File: src/rtl/brick_pkg.sv
// Shared constants for the brick grid collider: paddle zone codes, FSM state codes,
// default brick pitch and a constant-evaluable ceil(log2) helper.
package brick_pkg;

  localparam logic [1:0] ZONE_LEFT   = 2'd0;
  localparam logic [1:0] ZONE_CENTRE = 2'd1;
  localparam logic [1:0] ZONE_RIGHT  = 2'd2;

  localparam logic [1:0] ST_IDLE   = 2'd0;
  localparam logic [1:0] ST_SCAN   = 2'd1;
  localparam logic [1:0] ST_REPORT = 2'd2;

  localparam int DEF_PITCH_X = 128;
  localparam int DEF_PITCH_Y = 24;

  function automatic int clog2(input int v);
    int r;
    r = 0;
    while ((1 << r) < v) r++;
    return r;
  endfunction

endpackage

File: src/rtl/aabb_overlap.sv
// Strict-inequality axis-aligned box overlap with per-axis penetration depths.
// Sums are one bit wider than the inputs so a box near the top of the range never wraps.
module aabb_overlap #(
  parameter int W = 10
) (
  input  logic [W-1:0] a_x_i,
  input  logic [W-1:0] a_y_i,
  input  logic [W-1:0] a_w_i,
  input  logic [W-1:0] a_h_i,
  input  logic [W-1:0] b_x_i,
  input  logic [W-1:0] b_y_i,
  input  logic [W-1:0] b_w_i,
  input  logic [W-1:0] b_h_i,
  output logic         overlap_o,
  output logic [W:0]   ox_o,
  output logic [W:0]   oy_o
);

  logic [W:0] a_l, a_t, a_r, a_b;
  logic [W:0] b_l, b_t, b_r, b_b;
  logic [W:0] right_min, left_max, bot_min, top_max;
  logic       nonempty;

  always_comb begin
    a_l = {1'b0, a_x_i};
    a_t = {1'b0, a_y_i};
    b_l = {1'b0, b_x_i};
    b_t = {1'b0, b_y_i};
    a_r = a_l + {1'b0, a_w_i};
    a_b = a_t + {1'b0, a_h_i};
    b_r = b_l + {1'b0, b_w_i};
    b_b = b_t + {1'b0, b_h_i};
    // A zero-size box has no interior; without this a strict test could still pass.
    nonempty  = (a_w_i != '0) && (a_h_i != '0) && (b_w_i != '0) && (b_h_i != '0);
    overlap_o = nonempty && (a_l < b_r) && (b_l < a_r) && (a_t < b_b) && (b_t < a_b);
    right_min = (a_r < b_r) ? a_r : b_r;
    left_max  = (a_l > b_l) ? a_l : b_l;
    bot_min   = (a_b < b_b) ? a_b : b_b;
    top_max   = (a_t > b_t) ? a_t : b_t;
    ox_o      = right_min - left_max;
    oy_o      = bot_min - top_max;
  end

endmodule

File: src/rtl/brick_grid_collider.sv
// Frame-based ball/brick/paddle collider: one brick per cycle sequential scan of a
// ROWS x COLS grid, clearing the first struck live brick and reporting bounce axes.
module brick_grid_collider
  import brick_pkg::*;
#(
  parameter int COLS    = 5,
  parameter int ROWS    = 2,
  parameter int PITCH_X = DEF_PITCH_X,
  parameter int PITCH_Y = DEF_PITCH_Y,
  parameter int W       = 10,
  localparam int N      = ROWS * COLS,
  localparam int IDX_W  = (N > 1) ? clog2(N) : 1,
  localparam int CNT_W  = clog2(N + 1)
) (
  input  logic             clk,
  input  logic             rst,
  input  logic             start,
  input  logic             load_level,
  input  logic [N-1:0]     level_mask,
  input  logic [W-1:0]     grid_x,
  input  logic [W-1:0]     grid_y,
  input  logic [W-1:0]     block_w,
  input  logic [W-1:0]     block_h,
  input  logic [W-1:0]     ball_x,
  input  logic [W-1:0]     ball_y,
  input  logic [W-1:0]     ball_w,
  input  logic [W-1:0]     ball_h,
  input  logic [W-1:0]     paddle_x,
  input  logic [W-1:0]     paddle_y,
  input  logic [W-1:0]     paddle_w,
  input  logic [W-1:0]     paddle_h,
  output logic             busy,
  output logic             done,
  output logic             hit_valid,
  output logic [IDX_W-1:0] hit_idx,
  output logic             flip_x,
  output logic             flip_y,
  output logic             paddle_hit,
  output logic [1:0]       paddle_zone,
  output logic [N-1:0]     alive,
  output logic [CNT_W-1:0] bricks_left,
  output logic             all_clear,
  output logic [1:0]       state_dbg
);

  // start is a one-cycle request honoured only in IDLE; done is a one-cycle
  // completion pulse and the hit/paddle results stay stable until the next accepted start.

  localparam logic [W:0] STEP_X = (W + 1)'(PITCH_X);
  localparam logic [W:0] STEP_Y = (W + 1)'(PITCH_Y);

  logic [1:0]       state_q, state_d;
  logic [IDX_W-1:0] idx_q, idx_d;
  logic [IDX_W-1:0] col_q, col_d;
  logic [W:0]       x_q, x_d, y_q, y_d;
  logic [W-1:0]     gx_q, gx_d, bw_q, bw_d, bh_q, bh_d;
  logic [W-1:0]     bx_q, bx_d, by_q, by_d, bwid_q, bwid_d, bht_q, bht_d;
  logic [N-1:0]     alive_q, alive_d;
  logic [CNT_W-1:0] left_q, left_d;
  logic             hit_valid_q, hit_valid_d;
  logic [IDX_W-1:0] hit_idx_q, hit_idx_d;
  logic             flip_x_q, flip_x_d, flip_y_q, flip_y_d;
  logic             phit_q, phit_d;
  logic [1:0]       pzone_q, pzone_d;

  logic             brick_ovl, pad_ovl;
  logic [W+1:0]     brick_ox, brick_oy;
  logic [W:0]       pad_ox, pad_oy;
  logic             unused_pad_depth;
  logic [W+1:0]     cx, px_ext, rel;
  logic [W+2:0]     rel3, pw1, pw2;
  logic [1:0]       zone_c;

  function automatic logic [CNT_W-1:0] popcount(input logic [N-1:0] v);
    logic [CNT_W-1:0] c;
    c = '0;
    for (int i = 0; i < N; i++) c = c + CNT_W'(v[i]);
    return c;
  endfunction

  // Brick test runs at W+1 bits because the running origin may exceed the W-bit range.
  aabb_overlap #(.W(W + 1)) u_brick_ovl (
    .a_x_i    ({1'b0, bx_q}),
    .a_y_i    ({1'b0, by_q}),
    .a_w_i    ({1'b0, bwid_q}),
    .a_h_i    ({1'b0, bht_q}),
    .b_x_i    (x_q),
    .b_y_i    (y_q),
    .b_w_i    ({1'b0, bw_q}),
    .b_h_i    ({1'b0, bh_q}),
    .overlap_o(brick_ovl),
    .ox_o     (brick_ox),
    .oy_o     (brick_oy)
  );

  aabb_overlap #(.W(W)) u_paddle_ovl (
    .a_x_i    (ball_x),
    .a_y_i    (ball_y),
    .a_w_i    (ball_w),
    .a_h_i    (ball_h),
    .b_x_i    (paddle_x),
    .b_y_i    (paddle_y),
    .b_w_i    (paddle_w),
    .b_h_i    (paddle_h),
    .overlap_o(pad_ovl),
    .ox_o     (pad_ox),
    .oy_o     (pad_oy)
  );

  assign unused_pad_depth = ^{pad_ox, pad_oy};

  // Thirds compared as 3*(cx - px) against w and 2w, so no divider is needed.
  always_comb begin
    cx     = {2'b00, ball_x} + {3'b000, ball_w[W-1:1]};
    px_ext = {2'b00, paddle_x};
    rel    = cx - px_ext;
    rel3   = {1'b0, rel} + {rel, 1'b0};
    pw1    = {3'b000, paddle_w};
    pw2    = {2'b00, paddle_w, 1'b0};
    zone_c = ZONE_CENTRE;
    if (cx < px_ext)      zone_c = ZONE_LEFT;
    else if (rel3 < pw1)  zone_c = ZONE_LEFT;
    else if (rel3 >= pw2) zone_c = ZONE_RIGHT;
  end

  always_comb begin
    state_d     = state_q;
    idx_d       = idx_q;
    col_d       = col_q;
    x_d         = x_q;
    y_d         = y_q;
    gx_d        = gx_q;
    bw_d        = bw_q;
    bh_d        = bh_q;
    bx_d        = bx_q;
    by_d        = by_q;
    bwid_d      = bwid_q;
    bht_d       = bht_q;
    alive_d     = alive_q;
    left_d      = left_q;
    hit_valid_d = hit_valid_q;
    hit_idx_d   = hit_idx_q;
    flip_x_d    = flip_x_q;
    flip_y_d    = flip_y_q;
    phit_d      = phit_q;
    pzone_d     = pzone_q;

    case (state_q)
      ST_IDLE: begin
        if (start && !load_level) begin
          state_d     = ST_SCAN;
          idx_d       = '0;
          col_d       = '0;
          x_d         = {1'b0, grid_x};
          y_d         = {1'b0, grid_y};
          gx_d        = grid_x;
          bw_d        = block_w;
          bh_d        = block_h;
          bx_d        = ball_x;
          by_d        = ball_y;
          bwid_d      = ball_w;
          bht_d       = ball_h;
          hit_valid_d = 1'b0;
          hit_idx_d   = '0;
          flip_x_d    = 1'b0;
          flip_y_d    = 1'b0;
          phit_d      = pad_ovl;
          pzone_d     = zone_c;
        end
      end
      ST_SCAN: begin
        if (!hit_valid_q && alive_q[idx_q] && brick_ovl) begin
          hit_valid_d     = 1'b1;
          hit_idx_d       = idx_q;
          alive_d[idx_q]  = 1'b0;
          left_d          = left_q - 1'b1;
          flip_x_d        = (brick_ox <= brick_oy);
          flip_y_d        = (brick_oy <= brick_ox);
        end
        idx_d = idx_q + 1'b1;
        if (col_q == IDX_W'(COLS - 1)) begin
          col_d = '0;
          x_d   = {1'b0, gx_q};
          y_d   = y_q + STEP_Y;
        end else begin
          col_d = col_q + 1'b1;
          x_d   = x_q + STEP_X;
        end
        if (idx_q == IDX_W'(N - 1)) state_d = ST_REPORT;
      end
      ST_REPORT: state_d = ST_IDLE;
      default:   state_d = ST_IDLE;
    endcase

    // A level load overrides everything, including an in-flight scan.
    if (load_level) begin
      alive_d = level_mask;
      left_d  = popcount(level_mask);
      state_d = ST_IDLE;
    end
  end

  always_ff @(posedge clk) begin
    if (!rst) begin
      state_q     <= ST_IDLE;
      idx_q       <= '0;
      col_q       <= '0;
      x_q         <= '0;
      y_q         <= '0;
      gx_q        <= '0;
      bw_q        <= '0;
      bh_q        <= '0;
      bx_q        <= '0;
      by_q        <= '0;
      bwid_q      <= '0;
      bht_q       <= '0;
      alive_q     <= '0;
      left_q      <= '0;
      hit_valid_q <= 1'b0;
      hit_idx_q   <= '0;
      flip_x_q    <= 1'b0;
      flip_y_q    <= 1'b0;
      phit_q      <= 1'b0;
      pzone_q     <= ZONE_CENTRE;
    end else begin
      state_q     <= state_d;
      idx_q       <= idx_d;
      col_q       <= col_d;
      x_q         <= x_d;
      y_q         <= y_d;
      gx_q        <= gx_d;
      bw_q        <= bw_d;
      bh_q        <= bh_d;
      bx_q        <= bx_d;
      by_q        <= by_d;
      bwid_q      <= bwid_d;
      bht_q       <= bht_d;
      alive_q     <= alive_d;
      left_q      <= left_d;
      hit_valid_q <= hit_valid_d;
      hit_idx_q   <= hit_idx_d;
      flip_x_q    <= flip_x_d;
      flip_y_q    <= flip_y_d;
      phit_q      <= phit_d;
      pzone_q     <= pzone_d;
    end
  end

  assign busy        = (state_q != ST_IDLE);
  assign done        = (state_q == ST_REPORT);
  assign hit_valid   = hit_valid_q;
  assign hit_idx     = hit_idx_q;
  assign flip_x      = flip_x_q;
  assign flip_y      = flip_y_q;
  assign paddle_hit  = phit_q;
  assign paddle_zone = pzone_q;
  assign alive       = alive_q;
  assign bricks_left = left_q;
  assign all_clear   = (alive_q == '0);
  assign state_dbg   = state_q;

endmodule

File: config.mk
export PLATFORM = asap7
export DESIGN_NAME = brick_grid_collider
export DESIGN_NICKNAME = d
export VERILOG_FILES = /design/src/rtl/brick_pkg.sv /design/src/rtl/aabb_overlap.sv /design/src/rtl/brick_grid_collider.sv
export SDC_FILE = /design/constraint.sdc
export NUM_CORES = 1
export LEC_CHECK = 0
export BUFFER_PORTS_ARGS = -buffer_cell BUFx2_ASAP7_75t_R
export CAP_MARGIN = 20
export CORE_AREA = 1 1 21 21.2
export CORNER = TC
export CTS_CLUSTER_DIAMETER = 20
export DETAILED_ROUTE_END_ITERATION = 10
export DIE_AREA = 0 0 22 22.2
export PLACE_DENSITY = 0.89
export REMOVE_ABC_BUFFERS = 1
export SLEW_MARGIN = 30
export SYNTH_ARGS = -nofsm -noshare
export SYNTH_HDL_FRONTEND = slang
export SYNTH_SLANG_ARGS = --single-unit
File: constraint.sdc
# times in ps, capacitances in fF
create_clock -name clk -period 940 [get_ports clk]
set_clock_uncertainty 20 [all_clocks]
set_input_delay 141 -clock clk [delete_from_list [all_inputs] [get_ports clk]]
set_output_delay 141 -clock clk [all_outputs]
set_load 1 [all_outputs]
File: asap7_excerpts/config.mk
# Some lines of asap7/config.mk
# The design's config.mk overrides what is set with ?=.
export DONT_USE_CELLS          = *x1p*_ASAP7* *xp*_ASAP7*
export DONT_USE_CELLS          += SDF* ICG*
export IO_PLACER_H             ?= M4
export IO_PLACER_V             ?= M5
export MIN_ROUTING_LAYER       ?= M2
export MIN_CLK_ROUTING_LAYER   ?= M4
export MAX_ROUTING_LAYER       ?= M7
File: asap7_excerpts/tech.lef
# Some lines of asap7/lef/asap7_tech_1x_201209.lef
LAYER M1
  TYPE ROUTING ;
  DIRECTION VERTICAL ;
  PITCH 0.036 ;
  WIDTH 0.018 ;
END M1
LAYER M2
  TYPE ROUTING ;
  DIRECTION HORIZONTAL ;
  WIDTH 0.018 ;
  PITCH 0.045 0.036 ;
END M2
LAYER M3
  TYPE ROUTING ;
  DIRECTION VERTICAL ;
  PITCH 0.036 ;
  WIDTH 0.018 ;
END M3
LAYER M4
  TYPE ROUTING ;
  DIRECTION HORIZONTAL ;
  PITCH 0.048 ;
  WIDTH 0.024 ;
END M4
LAYER M5
  TYPE ROUTING ;
  DIRECTION VERTICAL ;
  PITCH 0.048 ;
  WIDTH 0.024 ;
END M5
LAYER M6
  TYPE ROUTING ;
  DIRECTION HORIZONTAL ;
  PITCH 0.064 ;
  WIDTH 0.032 ;
END M6
LAYER M7
  TYPE ROUTING ;
  DIRECTION VERTICAL ;
  PITCH 0.064 ;
  WIDTH 0.032 ;
  TYPE ROUTING ;
  DIRECTION VERTICAL ;
END M7
# Some lines of asap7/lef/asap7sc7p5t_28_R_1x_220121a.lef
SITE asap7sc7p5t
  CLASS CORE ;
  SIZE 0.054 BY 0.270 ;
END asap7sc7p5t
File: asap7_excerpts/setRC.tcl
# Some lines of asap7/setRC.tcl
# kohm/um and fF/um, for estimates until the routed wires are extracted.
set_layer_rc -layer M2 -resistance 4.62311E-02 -capacitance 1.84542E-01
set_layer_rc -layer M3 -resistance 3.63251E-02 -capacitance 1.53955E-01
set_layer_rc -layer M4 -resistance 2.03083E-02 -capacitance 1.89434E-01
set_layer_rc -layer M5 -resistance 1.93005E-02 -capacitance 1.71593E-01
set_layer_rc -layer M6 -resistance 1.18619E-02 -capacitance 1.76146E-01
set_layer_rc -layer M7 -resistance 1.25311E-02 -capacitance 1.47030E-01
set_wire_rc -signal -resistance 3.23151E-02 -capacitance 1.73323E-01
set_wire_rc -clock -resistance 5.13971E-02 -capacitance 1.44549E-01
File: asap7_excerpts/cells.lib
/* An excerpt, not the whole library; the values are those that the flow read. It holds, for a
   selection of cell families, the type with the most total area after synthesis of the first run.
   Some cells of the worst setup path after layout of the first run are included. Delay tables are
   given for some arcs of that path, cut to the rows and columns near its slews and loads. Where
   several tables fit an arc's edges, the slowest sets its delay; tables that set no delay on this
   path are left out. All files have the units and conditions of the first. Other cells, attributes
   and tables are omitted. */
/* asap7/lib/NLDM/asap7sc7p5t_AO_RVT_TT_nldm_211120.lib.gz */
library (asap7sc7p5t_AO_RVT_TT_nldm_211120) {
  delay_model : table_lookup;
  capacitive_load_unit (1,ff);
  leakage_power_unit : "1pW";
  time_unit : "1ps";
  voltage_unit : "1V";
  input_threshold_pct_fall : 50;
  input_threshold_pct_rise : 50;
  nom_temperature : 25;
  nom_voltage : 0.7;
  output_threshold_pct_fall : 50;
  output_threshold_pct_rise : 50;
  slew_lower_threshold_pct_fall : 10;
  slew_lower_threshold_pct_rise : 10;
  slew_upper_threshold_pct_fall : 90;
  slew_upper_threshold_pct_rise : 90;
  operating_conditions (PVT_0P7V_25C) {
    process : 1;
    temperature : 25;
    voltage : 0.7;
  }
  lu_table_template (delay_template_7x7_x1) {
    variable_1 : input_net_transition;
    variable_2 : total_output_net_capacitance;
  }
  cell (AOI211x1_ASAP7_75t_R) {
    area : 0.17496;
    pin (Y) {
      direction : output;
      function : "(!A1 * !B * !C) + (!A2 * !B * !C)";
      timing () {
        related_pin : "C";
        timing_sense : negative_unate;
        timing_type : combinational;
        when : "(!A1 * A2 * !B)";
        cell_fall (delay_template_7x7_x1) {
          index_1 ("5, 10, 20, 40");
          index_2 ("0.72, 1.44, 2.88");
          values ( \
            "7.61334, 10.0594, 14.8623", \
            "9.30792, 11.7509, 16.6081", \
            "12.0965, 15.1562, 20.1221", \
            "15.9729, 20.148, 26.6093" \
          );
        }
      }
    }
    pin (A1) {
      direction : input;
      capacitance : 0.821352;
    }
    pin (A2) {
      direction : input;
      capacitance : 0.905058;
    }
    pin (B) {
      direction : input;
      capacitance : 0.880672;
    }
    pin (C) {
      direction : input;
      capacitance : 0.96419;
    }
  }
}
/* asap7/lib/NLDM/asap7sc7p5t_OA_RVT_TT_nldm_211120.lib.gz */
library (asap7sc7p5t_OA_RVT_TT_nldm_211120) {
  lu_table_template (delay_template_7x7_x1) {
    variable_1 : input_net_transition;
    variable_2 : total_output_net_capacitance;
  }
  cell (OA211x2_ASAP7_75t_R) {
    area : 0.11664;
    leakage_power () {
      value : 158.446;
    }
    pin (Y) {
      direction : output;
      function : "(A1 * B * C) + (A2 * B * C)";
    }
    pin (A1) {
      direction : input;
      capacitance : 0.488092;
    }
    pin (A2) {
      direction : input;
      capacitance : 0.516908;
    }
    pin (B) {
      direction : input;
      capacitance : 0.393812;
    }
    pin (C) {
      direction : input;
      capacitance : 0.404454;
    }
  }
  cell (OA31x2_ASAP7_75t_R) {
    area : 0.2187;
    pin (Y) {
      direction : output;
      function : "(A1 * B1) + (A2 * B1) + (A3 * B1)";
      timing () {
        related_pin : "A2";
        timing_sense : positive_unate;
        timing_type : combinational;
        cell_fall (delay_template_7x7_x1) {
          index_1 ("10, 20");
          index_2 ("1.44, 2.88");
          values ( \
            "25.143, 28.68", \
            "27.5846, 31.1155" \
          );
        }
      }
    }
    pin (A1) {
      direction : input;
      capacitance : 0.881756;
    }
    pin (A2) {
      direction : input;
      capacitance : 0.886317;
    }
    pin (A3) {
      direction : input;
      capacitance : 1.06364;
    }
    pin (B1) {
      direction : input;
      capacitance : 0.5018;
    }
  }
}
/* asap7/lib/NLDM/asap7sc7p5t_SEQ_RVT_TT_nldm_220123.lib */
library (asap7sc7p5t_SEQ_RVT_TT_nldm_220123) {
  cell (DFFHQNx1_ASAP7_75t_R) {
    area : 0.2916;
    leakage_power () {
      value : 229.737;
    }
    pin (QN) {
      direction : output;
      function : "IQN";
    }
    pin (CLK) {
      direction : input;
      capacitance : 0.474736;
    }
    pin (D) {
      direction : input;
      capacitance : 0.558822;
    }
    ff (IQN,IQNN) {
      clocked_on : "CLK";
      next_state : "!D";
    }
  }
}
/* asap7/lib/NLDM/asap7sc7p5t_SIMPLE_RVT_TT_nldm_211120.lib.gz */
library (asap7sc7p5t_SIMPLE_RVT_TT_nldm_211120) {
  lu_table_template (delay_template_7x7_x1) {
    variable_1 : input_net_transition;
    variable_2 : total_output_net_capacitance;
  }
  cell (AND3x1_ASAP7_75t_R) {
    area : 0.08748;
    pin (Y) {
      direction : output;
      function : "(A * B * C)";
      timing () {
        related_pin : "A";
        timing_sense : positive_unate;
        timing_type : combinational;
        cell_rise (delay_template_7x7_x1) {
          index_1 ("20, 40");
          index_2 ("0.72, 1.44");
          values ( \
            "26.0651, 29.7847", \
            "30.938, 34.7693" \
          );
        }
      }
    }
    pin (A) {
      direction : input;
      capacitance : 0.589755;
    }
    pin (B) {
      direction : input;
      capacitance : 0.553015;
    }
    pin (C) {
      direction : input;
      capacitance : 0.55229;
    }
  }
  cell (FAx1_ASAP7_75t_R) {
    area : 0.20412;
    pin (CON) {
      direction : output;
      function : "(!A * !B) + (!A * !CI) + (!B * !CI)";
      timing () {
        related_pin : "A";
        timing_sense : negative_unate;
        timing_type : combinational;
        when : "(!B * CI)";
        cell_fall (delay_template_7x7_x1) {
          index_1 ("10, 20, 40, 80");
          index_2 ("0.72, 1.44, 2.88");
          values ( \
            "16.1809, 20.398, 28.7557", \
            "18.7123, 22.9261, 31.3277", \
            "22.7985, 27.4998, 36.1978", \
            "28.7793, 34.4601, 44.5073" \
          );
        }
      }
    }
    pin (SN) {
      direction : output;
      function : "(A * B * !CI) + (A * !B * CI) + (!A * B * CI) + (!A * !B * !CI)";
    }
    pin (A) {
      direction : input;
      capacitance : 1.82696;
    }
    pin (B) {
      direction : input;
      capacitance : 1.99671;
    }
    pin (CI) {
      direction : input;
      capacitance : 1.49446;
    }
  }
  cell (MAJx2_ASAP7_75t_R) {
    area : 0.13122;
    leakage_power () {
      value : 196.641;
    }
    pin (Y) {
      direction : output;
      function : "(A * B) + (A * C) + (B * C)";
    }
    pin (A) {
      direction : input;
      capacitance : 0.597618;
    }
    pin (B) {
      direction : input;
      capacitance : 1.12771;
    }
    pin (C) {
      direction : input;
      capacitance : 0.95901;
    }
  }
  cell (NAND2x2_ASAP7_75t_R) {
    area : 0.1458;
    pin (Y) {
      direction : output;
      function : "(!A) + (!B)";
      timing () {
        related_pin : "A";
        timing_sense : negative_unate;
        timing_type : combinational;
        cell_rise (delay_template_7x7_x1) {
          index_1 ("40, 80");
          index_2 ("2.88, 5.76");
          values ( \
            "25.2834, 32.0861", \
            "34.6813, 43.8463" \
          );
        }
      }
    }
    pin (A) {
      direction : input;
      capacitance : 1.92205;
    }
    pin (B) {
      direction : input;
      capacitance : 2.03952;
    }
  }
  cell (NOR3x1_ASAP7_75t_R) {
    area : 0.16038;
    pin (Y) {
      direction : output;
      function : "(!A * !B * !C)";
      timing () {
        related_pin : "C";
        timing_sense : negative_unate;
        timing_type : combinational;
        cell_fall (delay_template_7x7_x1) {
          index_1 ("20, 40, 80");
          index_2 ("1.44, 2.88, 5.76");
          values ( \
            "19.4781, 24.4035, 34.028", \
            "25.9402, 31.5475, 41.219", \
            "35.3639, 42.6859, 54.9793" \
          );
        }
      }
    }
    pin (A) {
      direction : input;
      capacitance : 1.31584;
    }
    pin (B) {
      direction : input;
      capacitance : 1.27821;
    }
    pin (C) {
      direction : input;
      capacitance : 1.2352;
    }
  }
  cell (OR3x1_ASAP7_75t_R) {
    area : 0.08748;
    pin (Y) {
      direction : output;
      function : "(A) + (B) + (C)";
      timing () {
        related_pin : "B";
        timing_sense : positive_unate;
        timing_type : combinational;
        cell_rise (delay_template_7x7_x1) {
          index_1 ("20, 40");
          index_2 ("1.44, 2.88");
          values ( \
            "21.6863, 27.5411", \
            "25.8686, 31.7771" \
          );
        }
      }
    }
    pin (A) {
      direction : input;
      capacitance : 0.591509;
    }
    pin (B) {
      direction : input;
      capacitance : 0.553062;
    }
    pin (C) {
      direction : input;
      capacitance : 0.553348;
    }
  }
  cell (XNOR2x2_ASAP7_75t_R) {
    area : 0.16038;
    leakage_power () {
      value : 236.537;
    }
    pin (Y) {
      direction : output;
      function : "(A * B) + (!A * !B)";
    }
    pin (A) {
      direction : input;
      capacitance : 0.972655;
    }
    pin (B) {
      direction : input;
      capacitance : 0.940348;
    }
  }
}
Cells and area after synthesis of the first run, for the excerpt's cell types
{ "synth_cells_by_type": {"columns": ["lib_cell", "count", "total_area_um2"], "rows": [
  ["DFFHQNx1", 126, 36.742],
  ["MAJx2", 178, 23.357],
  ["XNOR2x2", 102, 16.359],
  ["OA211x2", 124, 14.463],
  ["FAx1", 44, 8.981],
  ["OR3x1", 59, 5.161],
  ["AND3x1", 52, 4.549],
  ["AOI211x1", 18, 3.149],
  ["OA31x2", 6, 1.312],
  ["NOR3x1", 4, 0.642],
  ["NAND2x2", 1, 0.146],
  ["other types (35)", 1075, 101.739],
  ["all cells", 1789, 216.600]
]} }

Slew, load and delay along the final worst setup path of the first run
Loads are pin plus wire capacitance. Wire resistance can move a delay away from a plain table lookup.
{ "layout_path_start": {"path_kind": "reg-to-reg", "launch_clock_arrival_ps": 88.3} }
{ "layout_arcs": {"columns": ["lib_cell", "pins", "edge_in_out", "input_wire_delay_ps", "input_slew_ps", "load_cap_fF", "arc_delay_ps"], "rows": [
  ["DFFHQNx1", "CLK->QN", "rise->fall", 0.0, 14.9, 6.26, 76.1],
  ["OA211x2", "B->Y", "fall->fall", 1.1, 58.5, 0.83, 52.4],
  ["OR3x1", "C->Y", "fall->fall", 0.1, 13.7, 3.32, 40.6],
  ["OR3x1", "C->Y", "fall->fall", 0.7, 30.2, 2.86, 42.3],
  ["OA211x2", "B->Y", "fall->fall", 0.5, 26.9, 0.68, 40.6],
  ["OR4x1", "A->Y", "fall->fall", 0.0, 12.8, 8.13, 61.9],
  ["NAND2x2", "A->Y", "fall->rise", 2.0, 67.4, 3.34, 32.9],
  ["AND3x1", "A->Y", "rise->rise", 0.6, 34.7, 0.67, 29.4],
  ["AND4x1", "B->Y", "rise->rise", 0.1, 12.7, 7.48, 59.3],
  ["NOR3x1", "C->Y", "rise->fall", 1.6, 75.2, 2.38, 38.8],
  ["OAI21x1", "A1->Y", "fall->rise", 0.2, 39.2, 2.58, 28.6],
  ["FAx1", "A->CON", "rise->fall", 0.1, 35.1, 1.75, 28.2],
  ["INVx1", "A->Y", "fall->rise", 0.1, 36.7, 1.04, 17.1],
  ["AOI211x1", "C->Y", "rise->fall", 0.1, 19.0, 2.46, 18.3],
  ["OR4x1", "D->Y", "fall->fall", 0.1, 42.7, 2.06, 50.1],
  ["AOI211x1", "A1->Y", "fall->rise", 0.1, 24.2, 0.75, 17.6],
  ["OR3x1", "B->Y", "rise->rise", 0.1, 20.7, 2.53, 26.1],
  ["XOR2x2", "A->Y", "rise->fall", 0.3, 26.1, 2.98, 34.8],
  ["AO22x2", "A1->Y", "fall->fall", 0.2, 17.4, 1.24, 29.5],
  ["OR5x1", "D->Y", "fall->fall", 0.1, 10.8, 2.02, 53.3],
  ["OR4x1", "D->Y", "fall->fall", 0.3, 26.4, 1.02, 42.3],
  ["OA221x2", "B1->Y", "fall->fall", 0.1, 16.4, 2.63, 37.3],
  ["OA31x2", "A2->Y", "fall->fall", 0.5, 18.3, 0.64, 25.2]
]} }
{ "layout_capture": {"arrival_ps": 980.0, "t_required_ps": 999.1, "setup_slack_ps": 19.1} }

==> metrics, run 1 <==
largest net degree at the start of global routing=around 80; dominant combinational cell family by area after synthesis=compound AO/OA/AOI/OAI gates; PortBufs=roughly 160; slew margin rel.=32.4%; CP arrival=980 ps; # diodes=0; Syn-to-layout area delta=8.48%; switching share of power=38.3%; Final TNS setup=0 ps; Power per Cell Area=5250 mW/mm²; crit start category=register; Synth Cell Area=217 µm²; critical path type=reg2reg; Hold Path Class=reg2reg; core area=398 µm²; WL M2=1.69 mm; most common cell after layout, fill and taps aside=INVx1; Top-Level Pins=~160; dpl hpwl=around 3.9 mm; routed length on M4=548 µm; most frequent cells in the layout=198 x INVx1, 178 x MAJx2, 163 x BUFx2; Comb power frac=66.6%; Fin Hold WS=35.1 ps; CTS Buffer Depth=2; gpl congestion=approximately 0.62; Static Leakage=0.199 µW; CTS clk-pin slew, worst paths=15 ps; Row Count=74; Sequential Power Share=15.5%; Vias/cell=approximately 8; ys flop type=DFFHQNx1; Worst Max-Slew Pin Slew=216 ps; post-synthesis async set-or-reset flop share=0%; total CTS buffers=17; global-route wire length before repair=7.65 mm; VDD IR-drop max=between 0.002 and 0.0025 V; Die X=22 µm; CTS tree=built; number of global-route vias before repair=15.6k; worst-path maximum fanout=10; share of cells above drive strength 1=51.2%; GRT Overall Usage=12.0%; xor/xnor share of the synthesized area=between 10% and 20%; Fmax achieved=1.09 GHz; complex-gate fraction of the synthesized area=~24%; Post-Syn Instances=1789; RSZ-0062 raised after global routing=no; status=finished clean; unique cell type count in the Yosys netlist=46; H-tree Lvls=4; Finish-stage setup viols=0; pins over their slew limit=0; drt pass-1 iters=4; CTS root buf=BUFx4; M3 wire len=2.53 mm; Net Switching=473 µW; DRC=0; CP max-delay cell=DFFHQNx1; Critical Path RT=999 ps; yosys warns=1; simple-gate share of the synthesized area=between 20% and 30%; Yosys reg bits=126; minimum clock period=921 ps; final WL=4.89 mm; max incr delay on CP=76 ps; Layout fillers=1855; GRT overflow=0; Avg Cell Area, Syn=0.121 µm²; post-synthesis adder-cell area fraction=about 15%; clk sinks=126; via count=16.9k; Fin. Hold Viols=0; crit-path cells=OA211x2 -> OR3x1 -> OR3x1 -> OA211x2 -> OR4x1 -> NAND2x2 -> AND3x1 -> AND4x1 -> NOR3x1 -> OAI21x1 -> FAx1 -> INVx1 -> AOI211x1 -> OR4x1 -> AOI211x1 -> OR3x1 -> XOR2x2 -> AO22x2 -> OR5x1 -> OR4x1 -> OA221x2 -> OA31x2; Setup crit end kind=register; Routed Antenna Nets=0; Tcrit/Tclk final=slightly below 100%; clock power share=17.9%; Die ar.=488 µm²; 1st-iter DRT viols=472; final core utilization=59.0%; worst skew pair latency=about 91 ps; max cap viols=0; routed len/inst=2.37 µm; count of nets after finishing=2077; die height=between 20 and 25 µm; Initial Util=54.4%; Seq/Total Area, Yosys=between 10% and 20%; Int Power=between 700 and 800 µW
-- per-stage QoR --
stage	cell area (µm²)	total power, µW	setup WS [ps]	cells
final	235	1230	19.1	2060
after global routing	235	1270	0.205	2060
after CTS	234	1230	0.399	2053
after detailed placement	227	1010	-25.9	2021
after global placement	227	997	-8.45	2021
after floorplan	208	920	-36.3	1681
-- area by class of cell --
cell class | instances | area, µm² | area share, %
multi-input cells | 1357 | 163 | 69.2
inverters | 198 | 8.66 | 3.69
clock buffers | 27 | 6.36 | 2.71
repair buffers | 199 | 15.5 | 6.60
well taps | 148 | 4.32 | 1.84
flip-flops and latches | 126 | 36.8 | 15.6
clock inverters | 5 | 0.685 | 0.292
-- what timing repair did --
item / in CTS / in global routing
setup buffers: 0 / 5
pin swaps: 1 / 2
hold buffers: 0 / 0
resized for setup: 0 / 1
endpoints found under the setup margin: 1 / 2
-- layer usage --
metal	GRT usage, %	up-vias	part of all wire, %
M6	0	2	0
M3	25.8	1134	52
M7	0	-	0.041
M4	3.15	142	11
M2	26.5	9256	35
M1	-	6363	-
M5	2.46	4	2.6
-- worst max-delay path: cells and delay by family, from the launching register on --
family,cells,cell delay [ps]
compound gates,8,249
xor+xnor,1,35
fa+ha+maj,1,28
buf+inv,1,17
flops,1,76
simple gates,11,477
-- flip-flops by register name, indices dropped and copies added (netlist names), 10 cells and up --
register,cells
alive,10
bw_q,10
gx_q,10
bwid_q,10
y_q,11
bht_q,10
by_q,10
bx_q,10
bh_q,10
x_q,11
-- Yosys cell counts, drive strengths merged (8+ instances only) --
cell type	number	area (µm²)
AOI22	8	1.17
AO221	10	1.46
XNOR2	113	18.3
AO22	14	1.85
AOI21	22	2.57
OAI21	26	3.03
AND4	33	3.37
OA22	9	1.31
NAND2	118	10.4
INV	198	8.66
XOR2	87	14.0
AOI211	18	3.15
FA	44	8.98
AO32	8	0.933
AO21	89	7.79
OAI22	8	1.17
AND3	52	4.55
AND2	88	7.70
OR3	59	5.16
MAJ	178	23.4
OA21	68	6.94
DFFHQN	126	36.7
BUF	108	8.53
OA211	124	14.5
OR2	58	5.07
NOR2	40	3.56
OR4	34	3.48
-- power groups by stage --
| stage | registers [µW] | logic, µW | clock network, µW |
|---|---|---|---|
| 3_5_place_dp | 196 | 813 | 0 |
| 4_1_cts | 191 | 817 | 221 |
| 6_report | 191 | 822 | 221 |
| 2_1_floorplan | 195 | 725 | 0 |
| 3_3_place_gp | 195 | 801 | 0 |
| 5_1_grt | 192 | 852 | 227 |
-- path summary, 6_finish.rpt --
kind                            cells after the start  startpoint  slack (ps)       to
worst max register to register                     22      x_q[1]          19   flip_y
worst max-delay path                               22      x_q[1]          19   flip_y
worst min-delay path                                1     gx_q[7]          35  gx_q[7]
worst min register to register                      1     gx_q[7]          35  gx_q[7]
-- cells by family after synthesis --
family / after synthesis
adders and majority gates: 222
DFF: 126
buffers and inverters: 306
xor gates and xnor gates: 200
AOI/OAI and AO/OA: 436
and+or+nand+nor: 499
(Power assumes the default switching activity.)
==> run 2: changes to the inputs <==
--- a/config.mk
+++ b/config.mk
@@ -5,6 +5,7 @@
 export SDC_FILE = /design/constraint.sdc
 export NUM_CORES = 1
 export LEC_CHECK = 0
+export ABC_AREA = 0
 export BUFFER_PORTS_ARGS = -buffer_cell BUFx2_ASAP7_75t_R
 export CAP_MARGIN = 20
 export CORE_AREA = 1 1 21 21.2
@@ -13,6 +14,7 @@
 export DETAILED_ROUTE_END_ITERATION = 10
 export DIE_AREA = 0 0 22 22.2
 export PLACE_DENSITY = 0.89
+export RECOVER_POWER = 100
 export REMOVE_ABC_BUFFERS = 1
 export SLEW_MARGIN = 30
 export SYNTH_ARGS = -nofsm -noshare
==> run 2 against run 1 <==
Net effect: register-to-register slack better by 2 ps; worst hold slack improved by 0.10 ps; cell count unchanged; via count about the same; global-route usage stayed put; clock-buffer cell count unchanged; sequential power about the same; routed wire length barely moved; die area is the same; sequential share of layout area is essentially flat; clock power about the same; critical path type unchanged; critical endpoint unchanged.
==> metrics, run 2 (same netlist as run 1, synthesis figures left out) <==
status=finished clean; Row Count=74 (unchanged); total CTS buffers=17 (unchanged); sequential cell area=36.8 µm² (unchanged); Finished Layout Cells=2060 (unchanged); crit-path cells=OA211x2 -> OR3x1 -> OR3x1 -> OA211x2 -> OR4x1 -> NAND2x2 -> AND3x1 -> AND4x1 -> NOR3x1 -> OAI21x1 -> FAx1 -> INVx1 -> AOI211x1 -> OR4x1 -> AOI211x1 -> OR3x1 -> XOR2x2 -> AO22x2 -> OR5x1 -> OR4x1 -> OA221x2 -> OA31x2; VDD IR-drop max=0.00217 V (about the same); most frequent cells in the layout=198 x INVx1, 178 x MAJx2, 170 x BUFx2; H-tree Lvls=4 (unchanged); CTS Buffer Depth=2 (unchanged); routed length on M4=550 µm (+0.36%); Min-Delay Path Depth=1 (unchanged); hold path start=gx_q[7]; RSZ-0062 raised after global routing=no; worst skew pair latency=90 ps (about the same); minimum clock period=919 ps (-1.58 ps); Layout fillers=1861 (+0.32%); Sequential Power Share=15.5% (about the same); biggest regs=x_q: 11 flops, y_q: 11 flops; finished layout cell area=234 µm² (-0.24%); gpl congestion=0.624 (unchanged); Power per Cell Area=5270 mW/mm² (+0.22%); Fmax achieved=1.09 GHz (+0.17%); pins over their slew limit=0 (unchanged); Routed Antenna Nets=0 (unchanged); via count=16.9k (+0.071%); largest net degree at the start of global routing=78 (unchanged); die height=22.2 µm (unchanged); clock power share=17.9% (about the same); max incr delay on CP=76 ps (about the same); worst reg2reg startpoint=x_q[1]; dpl cell area=227 µm² (unchanged); # diodes=0 (unchanged); Tcrit/Tclk final=97.8% (-0.17 points); clk sinks=126 (unchanged); Net Switching=473 µW (about the same); CP arrival=979 ps (about the same); PortBufs=162 (unchanged); 1st-iter DRT viols=405 (-14%); Final TNS setup=0 ps (unchanged); Setup crit end kind=register; Comb power frac=66.6% (about the same); max cap viols=0 (unchanged); GRT overflow=0 (unchanged); number of global-route vias before repair=15.6k (unchanged); reg2reg setup slack=21 ps (+2 ps); WP buf/inv=1 (unchanged); CP max-delay cell=DFFHQNx1; M3 wire len=2.53 mm (+0.20%); core area=398 µm² (unchanged); share of cells above drive strength 1=51.2% (unchanged); Vias/cell=8.21 (about the same); Finish-stage setup viols=0 (unchanged); critical path's top delay family=simple AND/OR/NAND/NOR gates; Worst Max-Slew Pin Slew=245 ps (+29.2 ps); final WL=4.89 mm (about the same); crit start category=register; most common cell after layout, fill and taps aside=INVx1; routed len/inst=2.37 µm (about the same); global-route wire length before repair=7.65 mm (unchanged); Top-Level Pins=163 (unchanged); count of nets after finishing=2077 (unchanged); Die X=22 µm (unchanged); Hold Path Class=reg2reg; Fin. Hold Viols=0 (unchanged); worst-path maximum fanout=10 (unchanged); CTS root buf=BUFx4; CTS clk-pin slew, worst paths=15 ps (about the same); Syn-to-layout area delta=8.21%; Die ar.=488 µm² (unchanged); Initial Util=54.4% (unchanged); Static Leakage=0.198 µW (-0.71%); final core utilization=58.9% (-0.14 points); Critical Path RT=1000 ps (about the same); switching share of power=38.3% (about the same); critical path type=reg2reg; dpl hpwl=3.86 mm (unchanged); Worst R2R Path Depth=22 (unchanged); RR Endpoint=flip_y; slew margin rel.=23.3% (-9.1 points); hold path endpoint=gx_q[7]; WL M2=1.68 mm (-0.53%); DRC=0 (unchanged); CTS tree=built; Int Power=761 µW (about the same); drt pass-1 iters=4 (unchanged); GRT Overall Usage=12.0% (unchanged); area of the multi-input gates=163 µm² (unchanged); Design Power=1230 µW (about the same); # placed instances=2021 (unchanged)
-- run 2: how the worst max path moves through the flow --
stage,start,end,cells past startpoint
6_report,x_q[1],flip_y,22
5_1_grt,x_q[1],flip_y,22
4_1_cts,bh_q[1],flip_y,24
3_5_place_dp,ball_w[1],paddle_zone[0],24
3_3_place_gp,ball_w[1],paddle_zone[0],24
2_1_floorplan,y_q[0],flip_x,25
-- run 2: layer usage --
metal	vias to the layer above	GRT usage (%)	share of wire [%]
M7	-	0	0.041
M6	2	0	0.020
M5	4	2.46	2.5
M4	144	3.15	11
M3	1149	25.8	52
M2	9250	26.5	34
M1	6364	-	-
-- run 2: area by class of cell --
type | count | area share (%)
multi-input cells | 1357 | 69.4
flip-flops and latches | 126 | 15.7
clock inverters | 5 | 0.292
repair buffers | 199 | 6.38
clock buffers | 27 | 2.71
inverters | 198 | 3.69
well taps | 148 | 1.84
-- run 2: worst reg2reg max path: stages (launching register included) --
cell	delay, ps
DFFHQNx1	76
OA211x2	53
OR3x1	40
OR3x1	43
OA211x2	41
OR4x1	62
NAND2x2	35
AND3x1	30
AND4x1	59
NOR3x1	41
OAI21x1	29
FAx1	28
INVx1	17
AOI211x1	19
OR4x1	50
AOI211x1	18
OR3x1	26
XOR2x2	35
AO22x2	30
OR5x1	53
OR4x1	42
OA221x2	37
OA31x2	26
-- run 2: power groups by stage --
stage	Clock, µW	Sequential (µW)	Combinational [µW]
final	221	191	822
after global routing	227	192	852
after CTS	221	191	817
after detailed placement	0	196	813
after global placement	0	195	801
after floorplan	0	195	725
-- run 2: timing repair --
item,CTS,global route
resized for setup,0,1
hold buffers,0,0
endpoints found under the setup margin,1,2
cloned,0,0
pin swaps,1,2
setup buffers,0,5
-- run 2: through the flow --
stage	hold WS, ps	setup WS (ps)
finish	35.2	20.7
global placement	32.5	-8.45
floorplan	30.6	-36.3
detailed placement	35.2	-25.9
global route	37.4	0.205
CTS	35.2	0.399
==> run 3: changes to the inputs <==
--- a/config.mk
+++ b/config.mk
@@ -13,7 +13,7 @@
 export CTS_CLUSTER_DIAMETER = 20
 export DETAILED_ROUTE_END_ITERATION = 10
 export DIE_AREA = 0 0 22 22.2
-export PLACE_DENSITY = 0.89
+export PLACE_DENSITY = 0.86
 export RECOVER_POWER = 100
 export REMOVE_ABC_BUFFERS = 1
 export SLEW_MARGIN = 30
==> constraint.sdc (replaced) <==
# times in ps, capacitances in fF
create_clock -name clk -period 870 [get_ports clk]
set_clock_uncertainty 20 [all_clocks]
set_input_delay 130.5 -clock clk [delete_from_list [all_inputs] [get_ports clk]]
set_output_delay 130.5 -clock clk [all_outputs]
set_load 1 [all_outputs]
==> run 3 against run 2 <==
Net effect: global-route usage up 0.064 points; highest routed layer is now M5; clock power up 5%; non-clock buffer count up 63; routed wire length up 0.33%; total power up 11%; design area up 2.3%; sequential power up 6%; first-iteration DRC count down 0.99%; combinational power up 13%; clock-buffer cell count down 1; register-to-register slack worse by 11 ps.
==> metrics, run 3 (same netlist as run 1, synthesis figures left out) <==
drt pass-1 iters=4 (unchanged); CP arrival=918 ps (-61 ps); pins over their slew limit=0 (unchanged); Syn-to-layout area delta=10.7%; reg2reg setup slack=10 ps (-11 ps); H-tree Lvls=4 (unchanged); Die X=22 µm (unchanged); clk sinks=126 (unchanged); status=finished clean; final WL=4.91 mm (+0.33%); clock power share=17.0% (-0.9 points); crit start category=register; Row Count=74 (unchanged); number of global-route vias before repair=15.9k (+2.0%); Comb power frac=68.2% (+1.6 points); M3 Usage GRT=25.0% (-0.81 points); global-route wire length before repair=7.72 mm (+0.89%); minimum clock period=860 ps (-59.4 ps); core area=398 µm² (unchanged); most common cell after layout, fill and taps aside=INVx1; Min-Delay Path Depth=1 (unchanged); Fmax achieved=1.16 GHz (+6.9%); Static Leakage=0.206 µW (+4.3%); GRT overflow=0 (unchanged); Fin Hold WS=33.5 ps (-1.64 ps); # diodes=0 (unchanged); Initial Util=54.4% (unchanged); CTS Buffer Depth=2 (unchanged); Finish-stage setup viols=0 (unchanged); Top-Level Pins=163 (unchanged); Power per Cell Area=5690 mW/mm² (+8.1%); PortBufs=162 (unchanged); Die ar.=488 µm² (unchanged); CTS root buf=BUFx4; hold path endpoint=gx_q[7]; Tcrit/Tclk final=98.8% (+1.0 points); DRC=0 (unchanged); Hold Path Class=reg2reg; dpl hpwl=3.94 mm (+2.0%); CTS tree=built; gpl congestion=0.638 (+2.2%); via count=17.3k (+2.5%); total CTS buffers=17 (unchanged); CTS Hold Buffers Added=0 (unchanged); routed len/inst=2.31 µm (-2.6%); Setup crit end kind=register; Critical Path RT=928 ps (-71 ps); worst-path maximum fanout=4 (-6); Vias/cell=8.17 (-0.49%); RSZ-0062 raised after global routing=yes; RR Endpoint=flip_y; count of nets after finishing=2140 (+3.0%); post-place setup slack=-77.6 ps (-51.7 ps); GRT M2 Usage=27.3% (+0.79 points); Routed Antenna Nets=0 (unchanged); gr busiest metal=M2; worst reg2reg startpoint=y_q[0]; grt M4 use=2.87% (-0.28 points); die height=22.2 µm (unchanged); max cap viols=0 (unchanged); biggest regs=x_q: 11 flops, y_q: 11 flops; most frequent cells in the layout=198 x INVx1, 178 x MAJx2, 170 x BUFx2; switching share of power=38.0% (-0.28 points); largest net degree at the start of global routing=65 (-17%); Worst R2R Path Depth=25 (+14%); GRT Overall Usage=12.0% (+0.064 points); critical path type=reg2reg; hold path start=gx_q[7]; Int Power=845 µW (+11%); Net Switching=519 µW (+9.8%); VDD IR-drop max=0.00249 V (+15%); slew margin rel.=17.7% (-5.6 points); worst skew pair latency=88 ps (-2 ps); CTS clk-pin slew, worst paths=16 ps (about the same); share of cells above drive strength 1=52.9% (+1.8 points); Sequential Power Share=14.8% (-0.7 points); Worst Max-Slew Pin Slew=263 ps (+18.1 ps); 1st-iter DRT viols=401 (-0.99%); Design Power=1360 µW (+11%); Final WS setup=10.0 ps (-10.6 ps); Fin. Hold Viols=0 (unchanged)
==> run 3: changes by cell type in the layout (fill, tap and decap cells not counted) <==
cell,before,now
OR4x1,33,31
BUFx4f,1,3
INVx3,2,1
AND2x4,0,1
AND4x1,33,32
AND2x2,88,87
BUFx10,19,17
INVx6,1,2
AO22x2,1,3
AO22x1,13,11
AND4x2,0,1
BUFx3,30,92
OR4x2,1,3
==> run 3: worst max-delay path, stage by stage, from the launching register on <==
cell      delay, ps
DFFHQNx1         53
OR2x2            30
FAx1             35
XNOR2x1          34
XNOR2x2          44
AO22x2           31
AO21x1           20
AO22x1           25
AO22x2           26
MAJx2            25
AO221x1          35
OAI21x1          26
NOR2x1           22
OR2x2            28
AND2x4           19
FAx1             28
AOI221x1         32
OA211x2          38
OR4x1            46
AO31x2           25
XOR2x2           27
AO22x2           28
OR5x1            52
OR4x1            40
OA221x2          37
OA31x2           25
==> run 3: per-stage QoR <==
stage	std cells	utilization [%]	setup TNS, ps	instance area, µm²
finish	2122	60.2	0	240
global route	2122	60.2	-18.1	240
CTS	2108	59.9	0	239
detailed placement	2076	58.2	-160	232
global placement	2076	58.2	-94.7	232
floorplan	1681	-	-228	208
==> run 3: area by class of cell <==
cell class                      count  area [µm²]
Clock buffer                       26        6.11
Clock inverter                      5       0.729
Fill cell                        1865         158
Inverter                          198        8.66
Multi-Input combinational cell   1357         163
Sequential cell                   126        36.8
Tap cell                          148        4.32
Timing Repair Buffer              262        20.4
==> run 3: worst max-delay path by stage <==
stage               from              to  slack [ps]  depth (start not counted)
5_1_grt           y_q[0]          flip_y         -11                         26
6_report          y_q[0]          flip_y          10                         25
3_3_place_gp   ball_x[0]  paddle_zone[0]         -54                         24
3_5_place_dp   ball_x[0]  paddle_zone[0]         -78                         24
4_1_cts          by_q[1]          flip_y         0.8                         24
2_1_floorplan     y_q[0]          flip_x        -106                         25
==> run 3: power groups by stage <==
| stage | clock [µW] | combinational, µW | sequential [µW] |
|---|---|---|---|
| 6_report | 232 | 930 | 202 |
| 5_1_grt | 239 | 965 | 203 |
| 4_1_cts | 233 | 916 | 202 |
| 3_5_place_dp | 0 | 912 | 207 |
| 3_3_place_gp | 0 | 899 | 207 |
| 2_1_floorplan | 0 | 783 | 210 |
==> run 3: timing repair <==
item,in CTS,in global routing
pin swaps,1,30
setup buffers,1,12
setup endpoints to repair,2,3
gates resized for setup,0,7
==> run 3: routing by layer <==
layer  part of all wire [%]  vias up  wire (µm)
M1                        -     6490          -
M2                       34     9451       1690
M3                       50     1249       2470
M4                       12      146        579
M5                      3.5        0        173
M6                        0        0          0
M7                        0        -          0
